**src/rtl/stream_ser_pkg.sv**
```systemverilog
// Shared types and helpers for the byte-stream width-converting serializer.
package stream_ser_pkg;

  localparam int unsigned BYTES_DEFAULT = 4;
  localparam int unsigned BYTES_MAX     = 8;

  typedef logic [7:0] byte_t;

  // One-hot of the lowest set bit; narrower masks are zero-extended by the caller.
  function automatic logic [BYTES_MAX-1:0] lsb_onehot(input logic [BYTES_MAX-1:0] mask);
    return mask & (~mask + BYTES_MAX'(1));
  endfunction

endpackage

```
**src/rtl/stream_ser_lsb_pick.sv**
```systemverilog
// Lowest-set-bit priority encoder: index of the lowest set bit and an exactly-one-set flag.
module stream_ser_lsb_pick #(
  parameter int unsigned N     = 4,
  parameter int unsigned IDX_W = $clog2(N)
) (
  input  logic [N-1:0]     mask,
  output logic [IDX_W-1:0] idx,
  output logic             single
);

  // Scan high to low so the lowest set bit wins.
  always_comb begin
    idx = '0;
    for (int i = int'(N) - 1; i >= 0; i--) begin
      if (mask[i]) idx = IDX_W'(i);
    end
  end

  assign single = (mask != '0) && ((mask & (mask - N'(1))) == '0);

endmodule

```
**src/rtl/stream_serializer.sv**
```systemverilog
// Serializes BYTES-wide words onto an 8-bit valid/ready stream, LSB first.
// Optional per-byte keep mask enabled by defining STREAM_SER_KEEP_EN.
module stream_serializer
  import stream_ser_pkg::*;
#(
  parameter int unsigned BYTES = BYTES_DEFAULT
) (
  input  logic               clk,
  input  logic               reset,
  input  logic               i_valid_i,
  input  logic [8*BYTES-1:0] i_data_i,
`ifdef STREAM_SER_KEEP_EN
  input  logic [BYTES-1:0]   i_keep_i,
`endif
  output logic               i_ready_o,
  input  logic               e_ready_i,
  output logic               e_valid_o,
  output logic [7:0]         e_data_o,
  output logic               e_last_o
);

  localparam int unsigned W     = 8 * BYTES;
  localparam int unsigned IDX_W = $clog2(BYTES);

  logic [W-1:0]     word_q;
  logic [BYTES-1:0] mask_q;
  logic [BYTES-1:0] mask_load;
  logic [BYTES-1:0] mask_clr;
  logic [IDX_W-1:0] cur;
  logic             single;
  logic             busy;
  logic             i_hs;
  logic             e_hs;

  stream_ser_lsb_pick #(
    .N     (BYTES),
    .IDX_W (IDX_W)
  ) u_pick (
    .mask   (mask_q),
    .idx    (cur),
    .single (single)
  );

  assign busy = |mask_q;

`ifdef STREAM_SER_KEEP_EN
  assign mask_load = i_keep_i;
`else
  assign mask_load = '1;
`endif

  assign mask_clr = mask_q & ~BYTES'(lsb_onehot(BYTES_MAX'(mask_q)));

  assign e_valid_o = busy;
  assign e_last_o  = busy & single;
  // Ready looks through to egress ready so the next word loads as the last byte leaves.
  assign i_ready_o = ~busy | (e_ready_i & e_last_o);

  assign i_hs = i_valid_i & i_ready_o;
  assign e_hs = busy & e_ready_i;

  always_comb begin
    e_data_o = 8'h00;
    for (int i = 0; i < int'(BYTES); i++) begin
      if (busy && (cur == IDX_W'(i))) e_data_o = word_q[8*i +: 8];
    end
  end

  // A load takes priority over clearing the final byte on the same edge.
  always_ff @(posedge clk or posedge reset) begin
    if (reset) begin
      word_q <= '0;
      mask_q <= '0;
    end else if (i_hs) begin
      word_q <= i_data_i;
      mask_q <= mask_load;
    end else if (e_hs) begin
      mask_q <= mask_clr;
    end
  end

endmodule

```
**config.mk**
```make
export PLATFORM = ihp-sg13g2
export DESIGN_NAME = stream_serializer
export DESIGN_NICKNAME = d
export VERILOG_FILES = /design/src/rtl/stream_ser_pkg.sv /design/src/rtl/stream_ser_lsb_pick.sv /design/src/rtl/stream_serializer.sv
export SDC_FILE = /design/constraint.sdc
export NUM_CORES = 1
export LEC_CHECK = 0
export ABC_AREA = 1
export BUFFER_PORTS_ARGS = -buffer_cell sg13g2_buf_1
export CAP_MARGIN = 20
export CORE_MARGIN = 22
export CORE_UTILIZATION = 40
export DETAILED_ROUTE_END_ITERATION = 8
export GPL_TIMING_DRIVEN = 0
export PLACE_DENSITY = 0.66
export SETUP_SLACK_MARGIN = 0.2
export SYNTH_ARGS = -nofsm -noshare
export SYNTH_HDL_FRONTEND = slang
export SYNTH_SLANG_ARGS = --single-unit
```
**constraint.sdc**
```tcl
create_clock -name clk -period 0.95 [get_ports clk]
set_input_delay 0.095 -clock clk [delete_from_list [all_inputs] [get_ports clk]]
set_output_delay 0.095 -clock clk [all_outputs]
set_load 0.05 [all_outputs]
```
# Yosys cells after proc, flatten, opt, wreduce, memory -nomap -nowiden
# Cells that the tools add are included.
[word_totals]
inputBits = 36
regBits = 36
[op_classes]
muxes = 10
n_addsub = 2
bitwise = 11
n_eq_ne = 3
n_reduce_logical = 10
[ops]
columns = ["operator", "n"]
rows = [
  ["8-bit two-way mux", 4],
  ["4-bit bitwise AND", 3],
  ["2-bit two-way mux", 4],
  ["4-bit two-way mux", 2],
  ["4-bit NOT", 2],
  ["1-bit logical AND", 5],
  ["4-bit by 1-bit adder with 4-bit output, second input constant", 1],
  ["1-bit bitwise AND", 4],
  ["2-bit == test, second input constant", 2],
  ["4-bit logical NOT", 1],
  ["4-bit nonzero test", 1],
  ["4-bit OR reduction", 1],
  ["4-bit by 1-bit subtractor with 4-bit output, second input constant", 1],
  ["2-bit by 1-bit == test with 1-bit output, second input constant", 1],
  ["2-bit logical NOT", 1],
  ["2-bit nonzero test", 1],
  ["1-bit NOT", 1],
  ["1-bit bitwise OR", 1],
]

# Logic depth before layout (Yosys ltp)
# Gate-level depths: netlist of the first run.
[depth]
depth_word = 10
ltp_mapped = 10
ltp_nobuf = 8

# Modules after synthesis
# From an unflattened synthesis of the first run, not the netlist that was laid out.
[hier_totals]
cells_unflattened = 245
area_unflattened_um2 = 3394.7
[modules_own_cells]
columns = ["mod", "seq_area_each_um2", "instances", "cells_per_inst", "area_each_um2"]
rows = [
  ["stream_serializer", 1763.6, 1, 230, 3282.2],
  ["stream_ser_lsb_pick", 0.0, 1, 15, 112.5],
]

# Least setup slack after synthesis of the first run
# No wires, ideal clock.
[synth_path]
path_kind = "register to register"
from = "register mask_q[1]"
to = "register word_q[10]"
path_buffers = 1
path_slack_ns = -0.398
t_required_ns = 0.831
arrival_ns = 1.229
period_less_slack_ns = 1.348
setup_time_ns = 0.119
path_stages_with_launch = 7
path_cell_list = "dfrbpq_1 -> nor2_2 -> nand3_1 -> nand2_2 -> buf_2 -> nand3_1 -> nand2_1"
[synth_via]
word_cells_on_any_way = 11
[synth_rtl]
columns = ["item", "line_no", "rtl"]
rows = [
  ["from (decl)", "stream_serializer.sv:26", "logic [BYTES-1:0] mask_q;"],
  ["from (signal assigned)", "stream_serializer.sv:76", "mask_q <= mask_load;"],
  ["from (signal assigned)", "stream_serializer.sv:78", "mask_q <= mask_clr;"],
  ["4-bit OR reduction (*)", "stream_serializer.sv:44", "assign busy = |mask_q;"],
  ["via e_valid_o", "stream_serializer.sv:17", "output logic e_valid_o,"],
  ["1-bit bitwise AND", "stream_serializer.sv:55", "assign e_last_o = busy & single;"],
  ["1-bit bitwise AND", "stream_serializer.sv:57", "assign i_ready_o = ~busy | (e_ready_i & e_last_o);"],
  ["1-bit bitwise OR (*)", "stream_serializer.sv:57", ""],
  ["via i_ready_o", "stream_serializer.sv:15", "output logic i_ready_o,"],
  ["1-bit bitwise AND (*)", "stream_serializer.sv:59", "assign i_hs = i_valid_i & i_ready_o;"],
  ["to (signal assigned)", "stream_serializer.sv:75", "word_q <= i_data_i;"],
  ["to (decl)", "stream_serializer.sv:25", "logic [W-1:0] word_q;"],
]
# Mark *: on every way through the listed nets, which the timed path passes. The rest lies on a longest branch.
# A chain may end at the register's enable or synchronous reset.

# Worst setup path after layout of the first run
[layout_path]
from = "register mask_q[0]"
to = "register mask_q[2]"
[layout_via]
elab_chain_len = 9
word_cells_on_any_way = 20
[layout_lines]
columns = ["item", "line_no", "rtl"]
rows = [
  ["4-bit by 1-bit subtractor with 4-bit output", "stream_ser_lsb_pick.sv:19", "assign single = (mask != '0) && ((mask & (mask - N'(1))) == '0);"],
  ["4-bit bitwise AND", "stream_ser_lsb_pick.sv:19", ""],
  ["4-bit logical NOT", "stream_ser_lsb_pick.sv:19", ""],
  ["1-bit logical AND", "stream_ser_lsb_pick.sv:19", ""],
  ["1-bit bitwise AND", "stream_serializer.sv:55", ""],
  ["1-bit bitwise AND", "stream_serializer.sv:57", ""],
  ["1-bit bitwise OR", "stream_serializer.sv:57", ""],
  ["1-bit bitwise AND", "stream_serializer.sv:59", ""],
  ["4-bit two-way mux or 2-bit nonzero test (tied branches)", "-", ""],
]
# Several ways; a longest one is shown, not always the timed one. The select of a mux whose other input is x is not followed.

==> results of run 1 <==
==> power by group through the flow <==
stage	Combinational [uW]	Sequential, uW	Clock [uW]
floorplan	1690	3220	0
global placement	2200	3300	0
detailed placement	2310	3310	0
CTS	3780	3350	777
global route	4700	3420	834
finish	4430	3380	766
==> worst max-delay path, stage by stage, from the launching register on <==
cell and delay, ns:
dfrbpq_2 0.21, nor2_2 0.11, nor2_2 0.06, buf_1 0.08, buf_1 0.07, buf_1 0.06
buf_1 0.06, buf_1 0.06, buf_1 0.06, buf_1 0.06, buf_1 0.06, buf_1 0.06
buf_2 0.08, a21oi_2 0.06, nand2_1 0.05
==> registers in the layout, indices dropped and copies added, names as in the netlist <==
name,flops
mask_q,4
word_q,32
==> layer usage <==
| layer | up-vias | global-route usage [%] |
|---|---|---|
| Metal5 | - | 0 |
| Metal4 | 0 | 0 |
| Metal3 | 24 | 9.200 |
| Metal2 | 795 | 16.48 |
| Metal1 | 945 | - |
==> placed cells by master (no fill, tap or decap) <==
cell	instances
nor2_2	3
dfrbpq_2	2
nand2_2	54
nand4_1	8
nor2b_2	2
nor3_2	1
dfrbpq_1	34
buf_16	10
o21ai_1	3
inv_2	2
buf_4	18
a21oi_2	1
buf_1	71
nand2_1	53
inv_1	6
buf_8	14
and3_2	1
nand3_1	34
buf_2	10
==> stage by stage <==
stage	cells	hold WS (ns)	worst slack, ns
after global placement	257	0.2649	-0.2885
after global routing	327	0.01203	-0.3758
after detailed placement	273	0.2655	-0.5330
after CTS	316	0.01998	-0.2352
final	327	0.02889	-0.3106
after floorplan	212	0.2016	-0.3459
==> layout make-up <==
| type | count | area [sq um] | area share, % |
|---|---|---|---|
| Sequential cell | 36 | 1767 | 35.61 |
| Multi-Input combinational cell | 160 | 1497 | 30.16 |
| Timing Repair Buffer | 99 | 1232 | 24.83 |
| Buffer | 12 | 266.7 | 5.375 |
| Clock buffer | 12 | 152.4 | 3.071 |
| Inverter | 4 | 25.40 | 0.5119 |
| Clock inverter | 4 | 21.77 | 0.4388 |
==> how the worst max path moves through the flow <==
stage | endpoint | slack [ns]
after floorplan | word_q[10] | -0.35
after global placement | e_data_o[3] | -0.29
after detailed placement | word_q[10] | -0.53
after CTS | word_q[11] | -0.24
after global routing | word_q[8] | -0.38
final | mask_q[2] | -0.31
==> cell families (layout without fill, tap and decap cells) <==
group,after synthesis,after routing
simple gates,156,156
flops,36,36
buf+inv,16,131
compound gates,4,4
==> what timing repair did <==
action	in CTS	in global routing
gates cloned	0	0
setup endpoints to repair	55	47
gates resized for setup	101	36
pin swaps	6	16
setup buffers	27	10
==> results.md, run 1 <==
- Min-Delay Path Depth: 3
- VDD IR max: 0.01558 V
- Sw Share: 33.24%
- Failing checks: negative setup slack
- Number of I/O port buffers: 45
- Most used DFF post-synth: dfrbpq_1
- RSZ-0062 raised after global routing: true
- Pwr Density: 1728 nW/um^2
- Initial drt markers: 76
- Die area: 17740 sq um
- Hold endpoint: word_q[21]
- # nets final: 358
- Xor-xnor portion of the synthesized cell area: 0%
- DR WL Metal4: 139 um
- Residual DRC: 0
- CP endpoint kind: register
- I/O pin count: 47
- Period utilization: 132.7%
- Die Ht: 133.2 um
- Synth area leader: dfrbpq_1
- Critical path class: reg2reg
- Critical path launch point type: register
- Clock tree sinks: 36
- Initial Util: 41.22%
- Synthesized area: 3182 sq um
- Initial antenna violation count: 0
- Hold Crit Class: in2reg
- Simple-Gate Fraction of Synth Area: 39.00%
- Gpl congestion: 0.5034
- Worst r2r src: mask_q[0]
- Critical Path Source: mask_q[0]
- Die X-Extent: 133.2 um
- WL Metal2: 4.765 mm
- Largest family of logic cells by synthesized area: simple AND/OR/NAND/NOR gates
- Cells on worst reg2reg path: 14
- Tot Pwr: 8576 uW
- DR pass1 iterations: 4
- CTS tree: done
- Ys Warns: 1
- Vias: 1764
- Max Cap Violations: 0
- Clk buf depth: 2
- Final max-slew violation count: 0
- Fin util: 64.28%
- Mux contribution to synthesized area: 0%
- Hold_sp: i_data_i[21]
- Synthesized instance count: 212
- Ratio of cells with drive above 1 in the final layout: 36.09%
- Max-fanout violation count: 0
- Worst-path maximum fanout: 3
- Dominant cells by area after synthesis: dfrbpq_1 (55%), nand2_1 (24%), nand3_1 (9.7%)
- Top-area cell type share of the netlist area: 55.42%
- Syn nets: 248
- Final WL: 8.371 mm
- Net Sw Power: 2850 uW
- Status: finished, violations left
- Final worst path period need: 1.261 ns
- Combinational power share: 51.7%
- FILL cells: 378
- Synth-to-Final Area Change: 55.93%
- Vias in the first global route: 1738
- Post-DP HPWL: 5.501 mm
- Synth Register Bits: 36
- Core Region: 7720 sq um
- Setup TNS Final: -12.50 ns
- Worst EP required: 1.06 ns
- Crit path DAT: 1.37 ns
- Placed cell areas: 3643 sq um
- Highest Signal Layer: Metal4
- Unique masters post-synth: 16
- Final worst setup slack: -0.3106 ns
- TAP cells: 0
- Reg2reg setup slack: -0.31 ns
- Clock Latency Late Sink: 0.23 ns
- CTS H-tree lvls: 3
- Syn_area_per_cell: 15.01 sq um
- Routed Antenna Nets: 0
- CTS Root Cell: buf_4
- Row cnt: 23
- Seq/Total Area, Yosys: 55.42%
- Total grt overflow: 0
- Sequential power share: 39.4%
- Slew @ Worst Pin: 0.2498 ns
- CTS Buf Count: 9
- Clock slew at reported path FFs: 0.04 ns
- Capturing point of the worst reg2reg path: mask_q[2]
- Rel. slew slack: 90.04%
- Commonest cells post-synth: nand2_1 (106), dfrbpq_1 (36), nand3_1 (34), nand4_1 (8), buf_1 (6)
- Clock skew: 0.004258 ns
- Avg WL per Cell: 25.60 um
- Pin count of the biggest net entering global routing: 11
- F_max: 793.2 MHz
- Post-synthesis compound-gate area fraction: 1.140%
- Total GRT Usage: 6.193%
- P_int: 5726 uW
- Clk network pwr share: 8.9%
- Cts hold-fix bufs: 0
- First-pass GRT wire length: 11.75 mm
- Post-route design area: 4962 sq um
- Antenna cell count: 0
- Metal3 wire len: 3.466 mm
- Finish-stage setup viols: 47
- P_leak: 0.2187 uW
- Final-report hold violation count: 0
- Most frequent cell after synthesis: nand2_1
- Vias per cell: 5.394
(Power assumes the default switching activity.)
==> inputs of run 2 (changes only) <==
--- a/config.mk
+++ b/config.mk
@@ -5,15 +5,15 @@
 export SDC_FILE = /design/constraint.sdc
 export NUM_CORES = 1
 export LEC_CHECK = 0
-export ABC_AREA = 1
 export BUFFER_PORTS_ARGS = -buffer_cell sg13g2_buf_1
 export CAP_MARGIN = 20
 export CORE_MARGIN = 22
 export CORE_UTILIZATION = 40
 export DETAILED_ROUTE_END_ITERATION = 8
 export GPL_TIMING_DRIVEN = 0
-export PLACE_DENSITY = 0.66
+export PLACE_DENSITY_LB_ADDON = 0.1
 export SETUP_SLACK_MARGIN = 0.2
 export SYNTH_ARGS = -nofsm -noshare
 export SYNTH_HDL_FRONTEND = slang
 export SYNTH_SLANG_ARGS = --single-unit
+export TNS_END_PERCENT = 20
==> run 2 against run 1 <==
  * The run still ends with negative setup slack unresolved
  * Global-route usage shrank 0.38 points
  * Critical path depth decreased by 7
  * Non-clock buffer count shrank 23
  * Critical path type is now reg2out
  * Clock power down 5.2%
  * Core utilization decreased by 6.5 points
  * Total power fell by 5.6%
  * Clock-buffer cell count is 3 lower
  * Highest routed layer unchanged
  * Largest power group unchanged
  * Area after synthesis decreased by 0.23%
  * Final cell count fell by 26%
  * Die area shrank 0.15%
==> results.md, run 2 <==
- Worst EP required: 0.85 ns (was 1.06 ns)
- Cell breakdown of the critical path: buf_4 -> buf_8 -> nor4_2 -> buf_4 -> a22oi_1 -> o21ai_1 -> buf_4 (was nor2_2 -> nor2_2 -> buf_1 -> buf_1 -> buf_1 -> buf_1 -> buf_1 -> buf_1 -> buf_1 -> buf_1 -> buf_1 -> buf_2 -> a21oi_2 -> nand2_1)
- Xor-xnor portion of the synthesized cell area: 0.4572% (was 0%)
- P_leak: 0.2467 uW (was 0.2187 uW)
- Die X-Extent: 133.1 um (was 133.2 um)
- Antenna cell count: 0 (unchanged)
- FILL cells: 397 (was 378)
- Commonest cells post-synth: dfrbpq_1 (36), mux2_1 (32), a22oi_1 (14), nand2_1 (11) (was nand2_1 (106), dfrbpq_1 (36), nand3_1 (34), nand4_1 (8), buf_1 (6))
- Combinational power share: 49.0% (was 51.7%)
- Total GRT Usage: 5.810% (was 6.193%)
- CP bufs+invs: 4 (was 10)
- Top-area cell type share of the netlist area: 55.55% (was 55.42%)
- Critical path launch point type: register (unchanged)
- Die area: 17710 sq um (was 17740 sq um)
- CTS H-tree lvls: 3 (unchanged)
- Post-synthesis compound-gate area fraction: 9.928% (was 1.140%)
- Metal2 usage: 15.06% (was 16.48%)
- Top Usage Layer GRT: Metal2 (unchanged)
- Synth Register Bits: 36 (unchanged)
- RSZ-0062 raised after global routing: true (unchanged)
- Worst-path maximum fanout: 8 (was 3)
- Synth area leader: dfrbpq_1 (unchanged)
- Routed Antenna Nets: 0 (unchanged)
- Core Region: 7720 sq um (unchanged)
- Post-DP HPWL: 5.560 mm (was 5.501 mm)
- CTS tree: done (unchanged)
- Status: finished, violations left (unchanged)
- CTS Buf Count: 9 (unchanged)
- Seq/Total Area, Yosys: 55.55% (was 55.42%)
- Initial drt markers: 104 (was 76)
- Synth-to-Final Area Change: 40.57% (was 55.93%)
- Initial Util: 41.13% (was 41.22%)
- Clock skew: 0.006224 ns (was 0.004258 ns)
- Max Cap Violations: 0 (unchanged)
- Hold Worst Slack: 0.05668 ns (was 0.02889 ns)
- Max reg flops: 32 (unchanged)
- Mux contribution to synthesized area: 18.29% (was 0%)
- Reg2reg setup slack: -0.30 ns (was -0.31 ns)
- Synthesized instance count: 151 (was 212)
- Residual DRC: 0 (unchanged)
- Top delay family on crit path: buffers and inverters (unchanged)
- Worst r2r src: mask_q[0] (unchanged)
- Clk network pwr share: 9.0% (was 8.9%)
- Ys Warns: 1 (unchanged)
- Vias per cell: 5.893 (was 5.394)
- Sequential power share: 42.0% (was 39.4%)
- Grt Metal3 use: 8.759% (was 9.200%)
- First-pass GRT wire length: 10.99 mm (was 11.75 mm)
- Slew @ Worst Pin: 0.1748 ns (was 0.2498 ns)
- P_int: 5655 uW (was 5726 uW)
- Crit path DAT: 1.21 ns (was 1.37 ns)
- Rel. slew slack: 93.03% (was 90.04%)
- Row cnt: 23 (unchanged)
- Final worst setup slack: -0.3572 ns (was -0.3106 ns)
- Max-fanout violation count: 0 (unchanged)
- Total grt overflow: 0 (unchanged)
- Most frequent cell after synthesis: dfrbpq_1 (was nand2_1)
- Top cell by count, worst path: buf_4 (was buf_1)
- Simple-Gate Fraction of Synth Area: 11.09% (was 39.00%)
- F_max: 765.0 MHz (was 793.2 MHz)
- Dominant cells by area after synthesis: dfrbpq_1 (56%), mux2_1 (18%), a22oi_1 (4.8%) (was dfrbpq_1 (55%), nand2_1 (24%), nand3_1 (9.7%))
- Tot Pwr: 8094 uW (was 8576 uW)
- TAP cells: 0 (unchanged)
- Clock slew at reported path FFs: 0.04 ns (about the same)
- Failing checks: negative setup slack (unchanged)
- Largest family of logic cells by synthesized area: multiplexers (was simple AND/OR/NAND/NOR gates)
- Hold endpoint: word_q[14] (was word_q[21])
- Finish-stage setup viols: 43 (was 47)
- # nets final: 277 (was 358)
- Commonest non-fill, non-tap cell in the layout: buf_1 (unchanged)
- Gpl congestion: 0.5082 (was 0.5034)
- Vias in the first global route: 1520 (was 1738)
- Area of the multi-input gates: 1274 sq um (was 1497 sq um)
- WL Metal2: 4.245 mm (was 4.765 mm)
- Clock Latency Late Sink: 0.22 ns (was 0.23 ns)
- Min-Delay Path Depth: 2 (was 3)
- Period utilization: 137.6% (was 132.7%)
- I/O pin count: 47 (unchanged)
- Vias: 1432 (was 1764)
- Pwr Density: 1813 nW/um^2 (was 1728 nW/um^2)
- Metal3 wire len: 3.089 mm (was 3.466 mm)
- Number of I/O port buffers: 46 (was 45)
- Capturing point of the worst reg2reg path: word_q[18] (was mask_q[2])
- Register Area: 1771 sq um (was 1767 sq um)
- GR Layer Usage Metal4: 0.2377% (was 0%)
- Largest stage delay on the critical path: 0.21 ns (about the same)
- Hold Crit Class: in2reg (unchanged)
- Syn_area_per_cell: 21.03 sq um (was 15.01 sq um)
- Clk buf depth: 2 (unchanged)
- Final-report hold violation count: 0 (unchanged)
- CTS Root Cell: buf_4 (unchanged)
- Biggest registers after layout: word_q x32, mask_q x4 (unchanged)
- Pin count of the biggest net entering global routing: 9 (was 11)
- Most used DFF post-synth: dfrbpq_1 (unchanged)
- VDD IR max: 0.008522 V (was 0.01558 V)
- Avg WL per Cell: 30.80 um (was 25.60 um)
- Final worst path period need: 1.307 ns (was 1.261 ns)
- Final max-slew violation count: 0 (unchanged)
- Cells on worst reg2reg path: 9 (was 14)
- Most flops, register: word_q (unchanged)
- CP endpoint kind: primary output (was register)
- Clock tree sinks: 36 (unchanged)
- Final WL: 7.484 mm (was 8.371 mm)
- Initial antenna violation count: 0 (unchanged)
- Sw Share: 30.12% (was 33.24%)
- Synthesized area: 3175 sq um (was 3182 sq um)
- Net Sw Power: 2438 uW (was 2850 uW)
- Hold_sp: i_data_i[14] (was i_data_i[21])
- Die Ht: 133.1 um (was 133.2 um)
- DR WL Metal4: 149 um (was 139 um)
- Unique masters post-synth: 23 (was 16)
- DR pass1 iterations: 4 (unchanged)
- CP max stage cell: dfrbpq_2 (unchanged)
- Ratio of cells with drive above 1 in the final layout: 24.28% (was 36.09%)
- Critical path class: reg2out (was reg2reg)
- Most frequent cells in the layout: buf_1 (49), mux2_1 (32), dfrbpq_1 (32) (was buf_1 (71), nand2_2 (54), nand2_1 (53))
- Syn nets: 187 (was 248)
-- run 2: cell types whose count changed after synthesis, moves of 3 or more --
cell,change
a21oi_1,+5
a22oi_1,+14
buf_4,-3
buf_8,+3
mux2_1,+32
nand2_1,-95
nand2b_1,+9
nand3_1,-34
nand3b_1,+6
nand4_1,-8
o21ai_1,+6
-- run 2: worst max-delay path by stage --
| stage | start | end | depth (start not counted) |
|---|---|---|---|
| 4_1_cts | mask_q[0] | e_data_o[7] | 7 |
| 6_report | mask_q[1] | e_data_o[7] | 7 |
| 5_1_grt | mask_q[1] | e_data_o[7] | 7 |
| 2_1_floorplan | mask_q[2] | word_q[14] | 6 |
| 3_5_place_dp | e_ready_i | word_q[22] | 8 |
| 3_3_place_gp | mask_q[0] | e_data_o[5] | 5 |
-- run 2: power groups by stage --
| stage | combinational (uW) | clock, uW | sequential [uW] |
|---|---|---|---|
| after floorplan | 2100 | 0 | 3310 |
| after global placement | 2600 | 0 | 3390 |
| after detailed placement | 2710 | 0 | 3430 |
| after CTS | 3750 | 739 | 3400 |
| after global routing | 4180 | 794 | 3460 |
| final | 3970 | 726 | 3400 |
-- run 2: cell families after synthesis --
kind of cell    after synthesis
compound gates               31
xor+xnor                      1
buf+inv                      14
flops                        36
mux                          32
simple gates                 37
-- run 2: cell type report --
type                            count  area share, %
Multi-Input combinational cell    101          28.54
Timing Repair Buffer               79          22.48
Inverter                            5         0.6098
Clock inverter                      4         0.4878
Sequential cell                    36          39.67
Buffer                              9          5.285
Clock buffer                        9          2.927
-- run 2: routing by layer --
layer / part of all wire (%) / vias to the layer above
Metal5: 0 / -
Metal4: 2.0 / 0
Metal3: 41 / 26
Metal2: 57 / 657
Metal1: - / 749
-- run 2: repair_timing --
item / CTS / global route
pin swaps: 12 / 6
gates resized for setup: 65 / 10
endpoints found under the setup margin: 61 / 47
hold endpoints to repair: 0 / 0
hold buffers: 0 / 0
setup buffers: 16 / 2
-- run 2: stage by stage --
step | setup TNS, ns | util, % | instance area [sq um] | instances | setup WS, ns
finish | -12.08 | 57.81 | 4463 | 243 | -0.3572
global route | -15.06 | 57.81 | 4463 | 243 | -0.4113
CTS | -11.35 | 55.84 | 4311 | 241 | -0.3583
detailed placement | -21.16 | 47.22 | 3645 | 212 | -0.5603
global placement | -20.14 | 45.80 | 3536 | 197 | -0.3733
floorplan | -2.166 | - | 3202 | 151 | -0.07069
==> inputs of run 3 (changes only) <==
--- a/config.mk
+++ b/config.mk
@@ -5,7 +5,7 @@
 export SDC_FILE = /design/constraint.sdc
 export NUM_CORES = 1
 export LEC_CHECK = 0
-export BUFFER_PORTS_ARGS = -buffer_cell sg13g2_buf_1
+export BUFFER_PORTS_ARGS = -buffer_cell sg13g2_buf_2
 export CAP_MARGIN = 20
 export CORE_MARGIN = 22
 export CORE_UTILIZATION = 40
==> constraint.sdc (replaced) <==
create_clock -name clk -period 0.95 [get_ports clk]
set_input_delay 0.19 -clock clk [delete_from_list [all_inputs] [get_ports clk]]
set_output_delay 0.19 -clock clk [all_outputs]
set_load 0.05 [all_outputs]
==> run 3 against run 2 <==
  * The run still ends with negative setup slack unresolved
  * Worst setup slack worse by 0.026 ns
  * Die area is the same
  * Final cell count grew 0.41%
  * Sequential power barely moved
  * Clock power is 5.6% higher
  * First-iteration DRC count fell by 1.9%
  * Critical path depth stayed put
  * Register-to-register slack better by 0.02 ns
  * Clock-buffer cell count up 3
  * Core utilization down 0.61 points
  * Design area is 1.1% lower
  * Wire length down 1.9%
==> results.md, run 3 (synthesized netlist as in run 2, its figures left out) <==
- Status: finished, violations left (unchanged)
- Failing checks: negative setup slack (unchanged)
- Post-route design area: 4416 sq um (was 4463 sq um)
- Metal3 wire len: 3.241 mm (was 3.089 mm)
- Synth-to-Final Area Change: 39.09% (was 40.57%)
- Top delay family on crit path: buffers and inverters (unchanged)
- Post-Place Worst Slack: -0.5713 ns (was -0.5603 ns)
- Post-DP HPWL: 5.469 mm (was 5.560 mm)
- Final max-slew violation count: 0 (unchanged)
- Die Ht: 133.1 um (unchanged)
- First-pass GRT wire length: 11.30 mm (was 10.99 mm)
- Final-report hold violation count: 0 (unchanged)
- Avg WL per Cell: 30.09 um (was 30.80 um)
- Most flops, register: word_q (unchanged)
- Final worst path period need: 1.333 ns (was 1.307 ns)
- Finish-stage setup viols: 44 (was 43)
- Largest stage delay on the critical path: 0.20 ns (was 0.21 ns)
- CP endpoint kind: primary output (unchanged)
- Commonest non-fill, non-tap cell in the layout: buf_2 (was buf_1)
- Total GRT Usage: 5.941% (was 5.810%)
- Row cnt: 23 (unchanged)
- DR pass1 iterations: 4 (unchanged)
- P_leak: 0.2429 uW (was 0.2467 uW)
- Ratio of cells with drive above 1 in the final layout: 39.34% (was 24.28%)
- Vias: 1430 (was 1432)
- Initial antenna violation count: 0 (unchanged)
- Clock skew: 0.003905 ns (was 0.006224 ns)
- Clock slew at reported path FFs: 0.04 ns (about the same)
- CTS tree: done (unchanged)
- Most frequent cells in the layout: buf_2 (48), mux2_1 (32), dfrbpq_1 (32) (was buf_1 (49), mux2_1 (32), dfrbpq_1 (32))
- Crit path DAT: 1.14 ns (was 1.21 ns)
- Placed cell areas: 3730 sq um (was 3645 sq um)
- Max-fanout violation count: 0 (unchanged)
- Clock Latency Late Sink: 0.23 ns (was 0.22 ns)
- Gpl congestion: 0.5054 (was 0.5082)
- Antenna cell count: 0 (unchanged)
- Clock tree sinks: 36 (unchanged)
- Max reg flops: 32 (unchanged)
- Register Area: 1771 sq um (unchanged)
- TAP cells: 0 (unchanged)
- Routed Antenna Nets: 0 (unchanged)
- Cts hold-fix bufs: 0 (unchanged)
- CP bufs+invs: 4 (unchanged)
- CTS Buf Count: 9 (unchanged)
- Final WL: 7.341 mm (was 7.484 mm)
- Final worst setup slack: -0.3829 ns (was -0.3572 ns)
- CP max stage cell: dfrbpq_2 (unchanged)
- Residual DRC: 0 (unchanged)
- # nets final: 275 (was 277)
- Vias in the first global route: 1620 (was 1520)
- Initial drt markers: 102 (was 104)
- Critical path launch point type: register (unchanged)
- Max Cap Violations: 0 (unchanged)
- CTS H-tree lvls: 3 (unchanged)
- Critical path class: reg2out (unchanged)
- Slew @ Worst Pin: 0.1346 ns (was 0.1748 ns)
- Biggest registers after layout: word_q x32, mask_q x4 (unchanged)
- Vias per cell: 5.861 (was 5.893)
- DR WL Metal4: 106 um (was 149 um)
- F_max: 750.3 MHz (was 765.0 MHz)
- Worst-path maximum fanout: 8 (unchanged)
- Cell breakdown of the critical path: buf_8 -> buf_8 -> nor4_2 -> buf_4 -> a22oi_1 -> o21ai_1 -> buf_4 (was buf_4 -> buf_8 -> nor4_2 -> buf_4 -> a22oi_1 -> o21ai_1 -> buf_4)
- Number of I/O port buffers: 46 (unchanged)
- I/O pin count: 47 (unchanged)
- Worst EP required: 0.76 ns (was 0.85 ns)
- Hold Crit Class: in2reg (unchanged)
- Pin count of the biggest net entering global routing: 9 (unchanged)
- CTS Root Cell: buf_4 (unchanged)
- RSZ-0062 raised after global routing: true (unchanged)
- Core Region: 7720 sq um (unchanged)
- Rel. slew slack: 94.63% (was 93.03%)
- Pwr Density: 1807 nW/um^2 (was 1813 nW/um^2)
- FILL cells: 427 (was 397)
- WL Metal2: 3.989 mm (was 4.245 mm)
- VDD IR max: 0.02340 V (was 0.008522 V)
- Total grt overflow: 0 (unchanged)
- Die X-Extent: 133.1 um (unchanged)
- Die area: 17710 sq um (unchanged)
- Area of the multi-input gates: 1276 sq um (was 1274 sq um)
- Period utilization: 140.3% (was 137.6%)
- Initial Util: 41.13% (unchanged)
- Clk buf depth: 2 (unchanged)
==> run 3: changes by cell type in the layout (fill, tap and decap cells not counted) <==
cell	delta
buf_1	-35
nor2_2	-1
nand2b_1	-1
buf_16	-3
buf_8	-1
inv_2	+1
buf_2	+40
nor2_1	+1
nand2b_2	+1
inv_1	-1
==> run 3: repair_timing <==
item                       4_1_cts  5_1_grt
setup buffers                   12        4
setup endpoints to repair       66       47
hold endpoints to repair         0        0
gates resized for setup         57        9
pin swaps                       11       14
gates cloned                     0        0
==> run 3: cell type report <==
cell class / instances / area share (%)
Inverter: 5 / 0.6574
Multi-Input combinational cell: 101 / 28.88
Clock inverter: 4 / 0.4930
Clock buffer: 12 / 3.451
Timing Repair Buffer: 77 / 22.80
Sequential cell: 36 / 40.10
Buffer: 9 / 3.615
==> run 3: per-stage QoR <==
stage	hold slack (ns)	setup TNS [ns]	util [%]	cells	power [uW]
final	0.1508	-11.49	57.20	244	7982
after global routing	0.1229	-14.70	57.20	244	8339
after CTS	0.1410	-11.21	56.38	240	7899
after detailed placement	0.3106	-23.85	48.32	212	6232
after global placement	0.3091	-24.83	46.91	197	6103
after floorplan	0.2951	-6.817	-	151	5414
==> run 3: per-layer routing <==
metal   part of all wire [%]  global-route usage, %
Metal2                    54                  14.58
Metal3                    44                  9.661
Metal4                   1.4                 0.1321
Metal5                 0.054                      0
==> run 3: final timing paths <==
path	from	endpoint	slack, ns	cells after the start
max in group asynchronous	reset	word_q[19]	0.24	5
worst min-delay path	i_data_i[29]	word_q[29]	0.15	2
min in group asynchronous	reset	word_q[18]	0.31	3
worst max register to register	mask_q[0]	word_q[24]	-0.28	8
worst min register to register	word_q[6]	word_q[6]	0.32	1
worst max-delay path	mask_q[0]	e_data_o[7]	-0.38	7
==> run 3: power by group <==
| part | internal [uW] | switching (uW) |
|---|---|---|
| combinational | 2090 | 1730 |
| clock | 395 | 372 |
| sequential | 3100 | 298 |
| total | 5580 | 2400 |
